File: src/rtl/sprite_pkg.sv
// Shared types and constants for the animated sprite overlay.
package sprite_pkg;
   localparam int COORD_W     = 10;
   localparam int TRANS_A_DEF = 1;
   localparam int TRANS_B_DEF = 6;

   typedef logic [COORD_W-1:0] coord_t;

   typedef enum logic [1:0] {
      IDLE,
      CHARGE,
      FULL,
      RELEASE
   } anim_state_t;
endpackage

File: src/rtl/sprite_addr_gen.sv
// Window test and texel address generation for one animation frame.
// Produces a registered ROM address and a registered in-window flag.
module sprite_addr_gen
   import sprite_pkg::*;
#(
   parameter int unsigned X0          = 428,
   parameter int unsigned Y0          = 327,
   parameter int unsigned SPR_W       = 75,
   parameter int unsigned SPR_H       = 77,
   parameter int unsigned SCALE_SHIFT = 1,
   parameter int          ADDR_W      = 15,
   parameter int          FRM_W       = 2
) (
   input  logic              vga_clk,
   input  logic              reset_n,
   input  coord_t            draw_x,
   input  coord_t            draw_y,
   input  logic [FRM_W-1:0]  frame,
   output logic [ADDR_W-1:0] rom_addr,
   output logic              in_win
);
   localparam int unsigned WIN_W    = SPR_W << SCALE_SHIFT;
   localparam int unsigned WIN_H    = SPR_H << SCALE_SHIFT;
   localparam int unsigned FRAME_SZ = SPR_W * SPR_H;

   logic [31:0]       x_ext, y_ext, u, v;
   logic              in_win_d, in_win_q;
   logic [ADDR_W-1:0] rom_addr_d, rom_addr_q;

   always_comb begin
      x_ext    = 32'(draw_x);
      y_ext    = 32'(draw_y);
      in_win_d = (x_ext >= X0) && (x_ext < X0 + WIN_W) &&
                 (y_ext >= Y0) && (y_ext < Y0 + WIN_H);
      u        = (x_ext - X0) >> SCALE_SHIFT;
      v        = (y_ext - Y0) >> SCALE_SHIFT;
      rom_addr_d = '0;
      // Full 32-bit multiply-add, truncated to the ROM address width.
      if (in_win_d) begin
         rom_addr_d = ADDR_W'(32'(frame) * FRAME_SZ + v * SPR_W + u);
      end
   end

   always_ff @(posedge vga_clk or negedge reset_n) begin
      if (!reset_n) begin
         rom_addr_q <= '0;
         in_win_q   <= 1'b0;
      end else begin
         rom_addr_q <= rom_addr_d;
         in_win_q   <= in_win_d;
      end
   end

   assign rom_addr = rom_addr_q;
   assign in_win   = in_win_q;
endmodule

File: src/rtl/sprite_anim_overlay.sv
// Animated sprite overlay: address pipeline, ROM-latency alignment and the
// bow-charge state machine (hold to draw, release to fire).
module sprite_anim_overlay
   import sprite_pkg::*;
#(
   parameter int unsigned X0          = 428,
   parameter int unsigned Y0          = 327,
   parameter int unsigned SPR_W       = 75,
   parameter int unsigned SPR_H       = 77,
   parameter int unsigned SCALE_SHIFT = 1,
   parameter int          FRAMES      = 4,
   parameter int          IDX_W       = 3,
   parameter int          TRANS_A     = TRANS_A_DEF,
   parameter int          TRANS_B     = TRANS_B_DEF,
   parameter int          ROM_LAT     = 1,
   parameter int          STEP_FR     = 8,
   parameter int          REL_FR      = 6,
   parameter int          ADDR_W      = $clog2(FRAMES * SPR_W * SPR_H),
   localparam int         CHG_W       = (FRAMES > 1) ? $clog2(FRAMES) : 1
) (
   input  logic               vga_clk,
   input  logic               reset_n,
   input  logic [COORD_W-1:0] DrawX,
   input  logic [COORD_W-1:0] DrawY,
   input  logic               blank,
   input  logic               frame_start,
   input  logic               draw_req,
   output logic [ADDR_W-1:0]  rom_addr,
   input  logic [IDX_W-1:0]   rom_q,
   output logic [IDX_W-1:0]   pix_idx,
   output logic               pix_opaque,
   output logic               blank_d,
   output logic [CHG_W-1:0]   charge,
   output logic               fired
);
   localparam int CNT_MAX = (STEP_FR > REL_FR) ? STEP_FR : REL_FR;
   localparam int CNT_W   = $clog2(CNT_MAX + 1);

   anim_state_t       state_d, state_q;
   logic [CNT_W-1:0]  step_d, step_q;
   logic [CHG_W-1:0]  charge_d, charge_q, charge_inc;
   logic [CHG_W-1:0]  disp_frame_d, disp_frame_q;
   logic              fired_d, fired_q;

   logic              in_win_s1;
   logic [ROM_LAT-1:0] win_dl_d, win_dl_q;
   logic [ROM_LAT:0]  blank_dl_d, blank_dl_q;
   logic [IDX_W-1:0]  pix_idx_d, pix_idx_q;
   logic              pix_opaque_d, pix_opaque_q;
   logic              blank_d_d, blank_d_q;

   sprite_addr_gen #(
      .X0          (X0),
      .Y0          (Y0),
      .SPR_W       (SPR_W),
      .SPR_H       (SPR_H),
      .SCALE_SHIFT (SCALE_SHIFT),
      .ADDR_W      (ADDR_W),
      .FRM_W       (CHG_W)
   ) u_addr_gen (
      .vga_clk  (vga_clk),
      .reset_n  (reset_n),
      .draw_x   (DrawX),
      .draw_y   (DrawY),
      .frame    (disp_frame_q),
      .rom_addr (rom_addr),
      .in_win   (in_win_s1)
   );

   always_comb begin
      state_d    = state_q;
      step_d     = step_q;
      charge_d   = charge_q;
      fired_d    = 1'b0;
      charge_inc = charge_q + 1'b1;
      // Displayed frame only moves at frame boundaries to avoid tearing.
      disp_frame_d = frame_start ? charge_q : disp_frame_q;
      case (state_q)
         IDLE: begin
            charge_d = '0;
            if (draw_req) begin
               state_d = CHARGE;
               step_d  = '0;
            end
         end
         CHARGE, FULL: begin
            if (!draw_req) begin
               state_d  = RELEASE;
               step_d   = '0;
               charge_d = '0;
               fired_d  = 1'b1;
            end else if (state_q == CHARGE && frame_start) begin
               if (step_q == CNT_W'(STEP_FR - 1)) begin
                  step_d   = '0;
                  charge_d = charge_inc;
                  if (charge_inc == CHG_W'(FRAMES - 1)) state_d = FULL;
               end else begin
                  step_d = step_q + 1'b1;
               end
            end
         end
         RELEASE: begin
            if (frame_start) begin
               if (step_q == CNT_W'(REL_FR - 1)) begin
                  state_d = IDLE;
                  step_d  = '0;
               end else begin
                  step_d = step_q + 1'b1;
               end
            end
         end
         default: state_d = IDLE;
      endcase
   end

   always_comb begin
      win_dl_d[0]   = in_win_s1;
      for (int i = 1; i < ROM_LAT; i++) win_dl_d[i] = win_dl_q[i-1];
      blank_dl_d[0] = blank;
      for (int i = 1; i <= ROM_LAT; i++) blank_dl_d[i] = blank_dl_q[i-1];
      pix_idx_d    = win_dl_q[ROM_LAT-1] ? rom_q : '0;
      pix_opaque_d = win_dl_q[ROM_LAT-1] && (rom_q != IDX_W'(TRANS_A)) &&
                     (rom_q != IDX_W'(TRANS_B));
      blank_d_d    = blank_dl_q[ROM_LAT];
   end

   always_ff @(posedge vga_clk or negedge reset_n) begin
      if (!reset_n) begin
         state_q      <= IDLE;
         step_q       <= '0;
         charge_q     <= '0;
         disp_frame_q <= '0;
         fired_q      <= 1'b0;
         win_dl_q     <= '0;
         blank_dl_q   <= '0;
         pix_idx_q    <= '0;
         pix_opaque_q <= 1'b0;
         blank_d_q    <= 1'b0;
      end else begin
         state_q      <= state_d;
         step_q       <= step_d;
         charge_q     <= charge_d;
         disp_frame_q <= disp_frame_d;
         fired_q      <= fired_d;
         win_dl_q     <= win_dl_d;
         blank_dl_q   <= blank_dl_d;
         pix_idx_q    <= pix_idx_d;
         pix_opaque_q <= pix_opaque_d;
         blank_d_q    <= blank_d_d;
      end
   end

   assign pix_idx    = pix_idx_q;
   assign pix_opaque = pix_opaque_q;
   assign blank_d    = blank_d_q;
   assign charge     = charge_q;
   assign fired      = fired_q;
endmodule

File: config.mk
export PLATFORM = ihp-sg13g2
export DESIGN_NAME = sprite_anim_overlay
export DESIGN_NICKNAME = d
export VERILOG_FILES = /design/src/rtl/sprite_pkg.sv /design/src/rtl/sprite_addr_gen.sv /design/src/rtl/sprite_anim_overlay.sv
export SDC_FILE = /design/constraint.sdc
export NUM_CORES = 1
export LEC_CHECK = 0
export ABC_AREA = 0
export BUFFER_PORTS_ARGS = -buffer_cell sg13g2_buf_2
export CAP_MARGIN = 20
export CORE_MARGIN = 20
export CORE_UTILIZATION = 60
export CTS_BUF_LIST = sg13g2_buf_16
export CTS_CLUSTER_SIZE = 5
export DETAILED_ROUTE_END_ITERATION = 10
export GPL_TIMING_DRIVEN = 0
export PLACE_DENSITY_LB_ADDON = 0.12
export SYNTH_ARGS = -nofsm -noshare
export SYNTH_HDL_FRONTEND = slang
export SYNTH_HIERARCHICAL = 1
export SYNTH_SLANG_ARGS = --single-unit
File: constraint.sdc
create_clock -name vga_clk -period 3.71 [get_ports vga_clk]
set_input_delay 0.742 -clock vga_clk [delete_from_list [all_inputs] [get_ports vga_clk]]
set_output_delay 0.742 -clock vga_clk [all_outputs]
set_load 0.1 [all_outputs]
==> results_dict.tcl, run 1 <==
set metrics [dict create \
    status "complete, no violations" \
    initialDrtViolationCount 620 \
    antenna_found_initial 0 \
    synth_top_area_share_pct 15.6 \
    drv_fanout 0 \
    h-tree-depth 3 \
    min_path_cells 0 \
    drcViolationCount 0 \
    synth_warnings 4 \
    cts.sinks 35 \
    start_kind "primary input" \
    drive_gt1_share_pct 14.2 \
    clockBufferDepth 2 \
    grt_pass1_wl_um 40700 \
    synthCells 934 \
    firstDrtPassIters 4 \
    skew_ps 5.28 \
    metal4_length_um 2580 \
    path_delay_family "XOR/XNOR gates" \
    io_buffers 38 \
    cp.required_ps 3750 \
    min_to "win_dl_q$_DFF_PN0_" \
    initial_core_util_pct 61.5 \
    path_cells "buf_2, buf_8, buf_2, inv_1, xnor2_1, buf_2, buf_2, a21o_1, xnor2_1, xnor2_1, xnor2_1, xor2_1, xnor2_1, a221oi_1, nand3_1, o21ai_1, a221oi_1, buf_2, o21ai_1, nand3_1, a21oi_1, nand2b_1" \
    synth.distinct_cells 37 \
    slew_violations 0 \
    ios 51 \
    path_buf_inv 7 \
    cts_tree "built" \
    nWellTaps 0 \
    yosysTopAreaCell "dfrbpq_1" \
    hpwl_um 20900 \
    grt.overflow.total 0 \
    synth_flop_cell "dfrbpq_1" \
    core_area_mm2 0.0178 \
    arrival_ps 3690 \
    finalSetupViolations 0 \
    fp.dieH_um 175 \
    rr_startpoint "disp_frame_q[1]$_DFFE_PN0P_" \
    fin_nets 1127 \
    numCtsBuffers 9 \
    hold_violations 0 \
    crit_slowest_cell "a221oi_1" \
    worst_pin_slew_ps 323 \
    worst-r2r-setup-slack_ps 280 \
    grt_pass1_vias 6704 \
    fin_tns_setup_ps 0 \
    syn_to_final_growth_pct 17.5 \
    drv_cap 0 \
    vias 7423 \
    die_area_mm2 0.0307 \
    synth-seq-area-share_pct 15.6 \
    cpPeakStageDelay_ps 270 \
    finalPower_uw 2400 \
    synth_common_cells "101 x xnor2_1, 92 x o21ai_1, 90 x nor2_1" \
    crit_type "in -> reg" \
    vias_per_cell 6.74 \
    final_util_pct 72.2 \
    num_antenna_cells 0 \
    hp-start "u_addr_gen/in_win$_DFF_PN0_" \
    ant_nets 0 \
    synthTopCellsByArea "dfrbpq_1 16%, xnor2_1 13%, o21ai_1 7.6%" \
    rsz0062_at_grt "yes" \
    wl_per_cell_um 24.5 \
    fillerInstances 908 \
    synth.most_common_cell "xnor2_1" \
    power_density_mw_per_mm2 186 \
    r2r.worst_path.cells 25 \
    fin_crit_sh_pct 98.3 \
    root_buffer "buf_16" \
    grt_max_degree 9 \
    clk_latency_ps 160 \
    die_w_um 175 \
    std_cell_rows 35 \
    dr_wl_metal3_um 11800 \
    fmax_mhz 274 \
    endpoint_kind "flip-flop" \
    max_slew_margin_pct 87.1 \
    gp_congestion 0.518 \
    hp-class "reg -> reg" \
    worst_r2r_endpoint "u_addr_gen/rom_addr[12]$_DFF_PN0_" \
    yosys_register_bits 35 \
    grtUsageTotal_pct 11.1 \
    clk_pin_slew_worst_paths_ps 20 \
    syn_area_per_cell_um2 11.7 \
    min_period_ps 3650 \
    ir_drop_mv 5.42 \
    netlist_area_mm2 0.0110 \
    metal2_length_um 12600 \
    p_leak_uw 0.389 \
    synth_nets 962 \
    wirelength_um 27000 \
    worstPathMaxFanout 8 \
]
[cells by family (layout without fill, tap and decap cells)]
kind of cell	count (synthesis)	in the layout	synth area share [%]
simple gates	403	403	32.6
compound gates	251	251	23.9
xor+xnor	121	121	16.0
buf+inv	110	278	9.48
flops	35	35	15.6
mux	14	14	2.33
[state kept, by name, summed over array words and instances, names as in the netlist]
| signal | cells |
|---|---|
| fired | 1 |
| pix_opaque | 1 |
| blank_d | 1 |
| u_addr_gen/rom_addr | 15 |
| disp_frame_q | 2 |
| state_q | 2 |
| step_q | 4 |
| charge | 2 |
| blank_dl_q | 2 |
| pix_idx | 3 |
| u_addr_gen/in_win | 1 |
| win_dl_q | 1 |
[metrics by stage]
stage                     instance area [um2]  setup slack [ps]  hold WS (ps)  instances
after floorplan                         11000               327           184        934
after global placement                  11300              -130           187        972
after detailed placement                11800              -529           188       1033
after CTS                               12300              3.13           195       1060
after global routing                    12900              -128           197       1102
final                                   12900              61.4           193       1102
[power by group]
part,total [uW],switching [uW],internal (uW)
Combinational,1330,750,584
Sequential,582,19.7,562
Clock,482,126,355
Total,2400,896,1500
[how the worst max path moves through the flow]
stage | end | slack, ps | cells after the start | startpoint
2_1_floorplan | u_addr_gen/rom_addr[14]$_DFF_PN0_ | 330 | 19 | DrawY[1]
5_1_grt | u_addr_gen/rom_addr[12]$_DFF_PN0_ | -130 | 24 | DrawY[2]
4_1_cts | u_addr_gen/rom_addr[14]$_DFF_PN0_ | 3 | 21 | DrawY[3]
3_3_place_gp | u_addr_gen/rom_addr[14]$_DFF_PN0_ | -130 | 19 | DrawY[0]
6_report | u_addr_gen/rom_addr[12]$_DFF_PN0_ | 60 | 22 | DrawY[2]
3_5_place_dp | u_addr_gen/rom_addr[14]$_DFF_PN0_ | -530 | 21 | DrawY[0]
[what timing repair did]
item,4_1_cts,5_1_grt
hold buffers,0,0
pin swaps,12,59
setup endpoints to repair,6,6
setup buffers,13,45
gates resized for setup,12,60
[metal layers]
metal	part of all wire (%)	vias to the layer above	GRT usage, %
Metal2	46	3361	27.6
Metal5	0.19	-	0
Metal4	9.5	7	0.413
Metal1	-	3621	-
Metal3	44	434	17.5
[cell type report]
type                       count  area (um2)  area share (%)
multi-input combinational    789        8300            64.4
sequential                    35        1710            13.3
timing repair buffer         157        1410            10.9
buffer                        79         878            6.81
clock buffer                   9         408            3.17
inverter                      28         158            1.22
clock inverter                 5        27.2           0.211
[layout by cell type (no fill, tap or decap), types with 9 or more instances in the layout]
master	n
a221oi_1	36
buf_2	78
nand2_1	76
a21oi_1	64
a21o_1	26
nor2_1	87
nor2b_1	21
nand3_1	41
nand2b_1	21
or2_1	15
and2_1	31
buf_4	21
a22oi_1	30
inv_1	30
nor4_1	10
o21ai_1	92
dfrbpq_1	35
nor3_1	29
nand4_1	14
buf_8	17
xnor2_1	101
xor2_1	20
buf_1	120
mux2_1	13
buf_16	9
or3_1	14
(Power assumes the default switching activity.)
==> run 2, diff against run 1 <==
- ABC_CLOCK_PERIOD_IN_PS: unset -> 3900
- SYNTH_HIERARCHICAL: 1 -> unset
- clock period: 3.71 -> 3.9 ns (I/O delays scaled with it)
==> run 2 against run 1 <==
  * First-iteration DRC count down 22%
  * Sequential power down 7.6%
  * Clock power down 4.6%
  * Largest power group unchanged
  * Sequential share of layout area up 1.7 points
  * Worst setup slack better by 99 ps
  * Critical path type unchanged
  * Synthesized cell count down 8.5%
  * Critical path depth down 1
  * Count of clock-buffer cells in the layout unchanged
==> results_dict.tcl, run 2 <==
set metrics [dict create \
    path_buf_inv 5 \
    vias_per_cell 6.75 \
    path_delay_family "compound AO/OA/AOI/OAI gates" \
    ios 51 \
    grt_pass1_wl_um 37700 \
    drcViolationCount 0 \
    hp-class "reg -> reg" \
    power_density_mw_per_mm2 182 \
    endpoint_kind "flip-flop" \
    antenna_found_initial 0 \
    final_common_cell "buf_1" \
    synth_nets 883 \
    yosys_register_bits 35 \
    cpPeakStageDelay_ps 360 \
    status "complete, no violations" \
    yosysTopAreaCell "dfrbpq_1" \
    max_slew_margin_pct 83.4 \
    firstDrtPassIters 5 \
    min_period_ps 3740 \
    syn_to_final_growth_pct 13.9 \
    synthTopCellsByArea "dfrbpq_1 17%, xnor2_1 15%, o21ai_1 7.8%" \
    gp_congestion 0.503 \
    wirelength_um 23600 \
    grt_max_degree 9 \
    start_kind "primary input" \
    fp.dieH_um 169 \
    cts.sinks 35 \
    r2r.worst_path.cells 20 \
    ir_drop_mv 5.71 \
    synth_top_area_share_pct 17.1 \
    initial_core_util_pct 62.3 \
    synth.most_common_cell "xnor2_1" \
    power.share.sequential_pct 25.8 \
    p_switching_uw 761 \
    synth_flop_cell "dfrbpq_1" \
    p_leak_uw 0.364 \
    cp.required_ps 3930 \
    crit_type "in -> reg" \
    ant_nets 0 \
    arrival_ps 3770 \
    synth-seq-area-share_pct 17.1 \
    skew_ps 5.71 \
    min_to "win_dl_q$_DFF_PN0_" \
    nWellTaps 0 \
    final_util_pct 71.0 \
    clk_pin_slew_worst_paths_ps 20 \
    worstPathMaxFanout 8 \
    synth.distinct_cells 38 \
    fin_tns_setup_ps 0 \
    holdBufCountCts 0 \
    fin_crit_sh_pct 95.9 \
    p_sw_share_pct 36.5 \
    finalSetupViolations 0 \
    netlist_area_mm2 0.0100 \
    min_path_cells 0 \
    drv_fanout 0 \
    worst_pin_slew_ps 417 \
    num_antenna_cells 0 \
    initialDrtViolationCount 485 \
    core_area_mm2 0.0161 \
    grt_pass1_vias 6207 \
    largest_reg_flops 15 \
    numCtsBuffers 9 \
    drv_cap 0 \
    syn_area_per_cell_um2 11.7 \
    slew_violations 0 \
    worst_r2r_endpoint "u_addr_gen.rom_addr[12]$_DFF_PN0_" \
    grtUsageTotal_pct 11.0 \
    h-tree-depth 3 \
    clockPowerShare_pct 22.1 \
    rr_startpoint "disp_frame_q[1]$_DFFE_PN0P_" \
    final_cell_mix "107 x buf_1, 101 x xnor2_1, 88 x nor2_1" \
    synth_common_cells "101 x xnor2_1, 88 x nor2_1, 86 x o21ai_1" \
    drive_gt1_share_pct 11.4 \
    hp-start "u_addr_gen.in_win$_DFF_PN0_" \
    io_buffers 39 \
    crit_slowest_cell "a221oi_1" \
    clk_latency_ps 160 \
    hold_violations 0 \
    worst-r2r-setup-slack_ps 510 \
    root_buffer "buf_16" \
    synth_warnings 1 \
    clockBufferDepth 2 \
    cts_tree "built" \
    vias 6655 \
    grt.overflow.total 0 \
    intPower_uw 1320 \
    fmax_mhz 267 \
    synthCells 855 \
    wl_per_cell_um 24.0 \
    combPwrFrac_pct 52.1 \
    path_cells "buf_4, buf_2, buf_1, buf_1, buf_2, nand2_1, o21ai_1, a221oi_1, o21ai_1, a221oi_1, xor2_1, xnor2_1, xnor2_1, o21ai_1, a21o_2, a22oi_1, a21o_2, nand3_1, a221oi_1, nand3_1, a21oi_2" \
    die_w_um 169 \
    die_area_mm2 0.0287 \
    fin_nets 1011 \
    hpwl_um 19200 \
    std_cell_rows 33 \
]
run 2: cells by family (layout without fill, tap and decap cells):
logic type / count (synthesis) / count (layout) / share of synthesized area, %
buffers and inverters: 107 / 238 / 8.93
AOI/OAI and AO/OA: 227 / 227 / 23.5
muxes: 13 / 13 / 2.35
DFF: 35 / 35 / 17.1
xor gates and xnor gates: 120 / 120 / 17.3
and+or+nand+nor: 353 / 353 / 30.8
run 2: final cells by class:
cell class | instances | area, um2
multi-input cells | 713 | 7430
fillers | 801 | 4670
flip-flops and latches | 35 | 1710
repair buffers | 117 | 962
plain buffers | 77 | 729
clock buffers | 9 | 408
inverters | 30 | 167
clock inverters | 5 | 27.2
run 2: worst max-delay path by stage:
stage                   from                           endpoint  slack [ps]  depth (start not counted)
finish              DrawY[3]  u_addr_gen.rom_addr[12]$_DFF_PN0_         160                         21
global route        DrawY[3]  u_addr_gen.rom_addr[12]$_DFF_PN0_         -10                         21
CTS                 DrawY[1]  u_addr_gen.rom_addr[12]$_DFF_PN0_         0.5                         21
detailed placement  DrawY[3]  u_addr_gen.rom_addr[12]$_DFF_PN0_        -180                         23
global placement    DrawY[1]  u_addr_gen.rom_addr[12]$_DFF_PN0_         120                         21
floorplan           DrawY[0]  u_addr_gen.rom_addr[12]$_DFF_PN0_         560                         20
run 2: repair_timing:
item | 4_1_cts | 5_1_grt
setup buffers | 4 | 21
pin swaps | 2 | 11
gates cloned | 0 | 0
gates resized for setup | 0 | 9
setup endpoints to repair | 1 | 3
run 2: power by group through the flow:
stage          registers (uW)  clock network, uW  logic (uW)
6_report                  538                460        1090
5_1_grt                   540                478        1180
4_1_cts                   538                465        1040
3_5_place_dp              541                  0        1030
3_3_place_gp              541                  0         984
2_1_floorplan             582                  0         802
run 2: layer usage:
layer / wire length (um) / track usage [%] / share of wire (%) / up-vias
Metal1: - / - / - / 3228
Metal2: 11200 / 28.9 / 47 / 2993
Metal3: 9910 / 16.1 / 42 / 424
Metal4: 2500 / 0.690 / 11 / 10
Metal5: 59 / 0 / 0.25 / -
run 2: metrics by stage:
| step | total power, uW | instance area (um2) | setup WS (ps) | hold slack [ps] | instances |
|---|---|---|---|---|---|
| 2_1_floorplan | 1380 | 10000 | 560 | 184 | 855 |
| 3_3_place_gp | 1520 | 10400 | 120 | 187 | 894 |
| 3_5_place_dp | 1580 | 10800 | -182 | 186 | 947 |
| 4_1_cts | 2040 | 11200 | 0.501 | 195 | 965 |
| 5_1_grt | 2200 | 11400 | -9.86 | 199 | 986 |
| 6_report | 2080 | 11400 | 161 | 194 | 986 |
run 2: worst reg2reg max path, stage delays in order (launching register included):
cell and delay (ps):
dfrbpq_1 180, buf_2 90, buf_1 140, inv_1 90, buf_1 210, buf_1 210
buf_1 240, a22oi_1 160, xnor2_1 180, xor2_1 160, xnor2_1 150, xnor2_1 160
a22oi_1 170, o21ai_1 120, a21o_2 170, a22oi_1 140, a21o_2 180, nand3_1 100
a221oi_1 190, nand3_1 140, a21oi_2 80
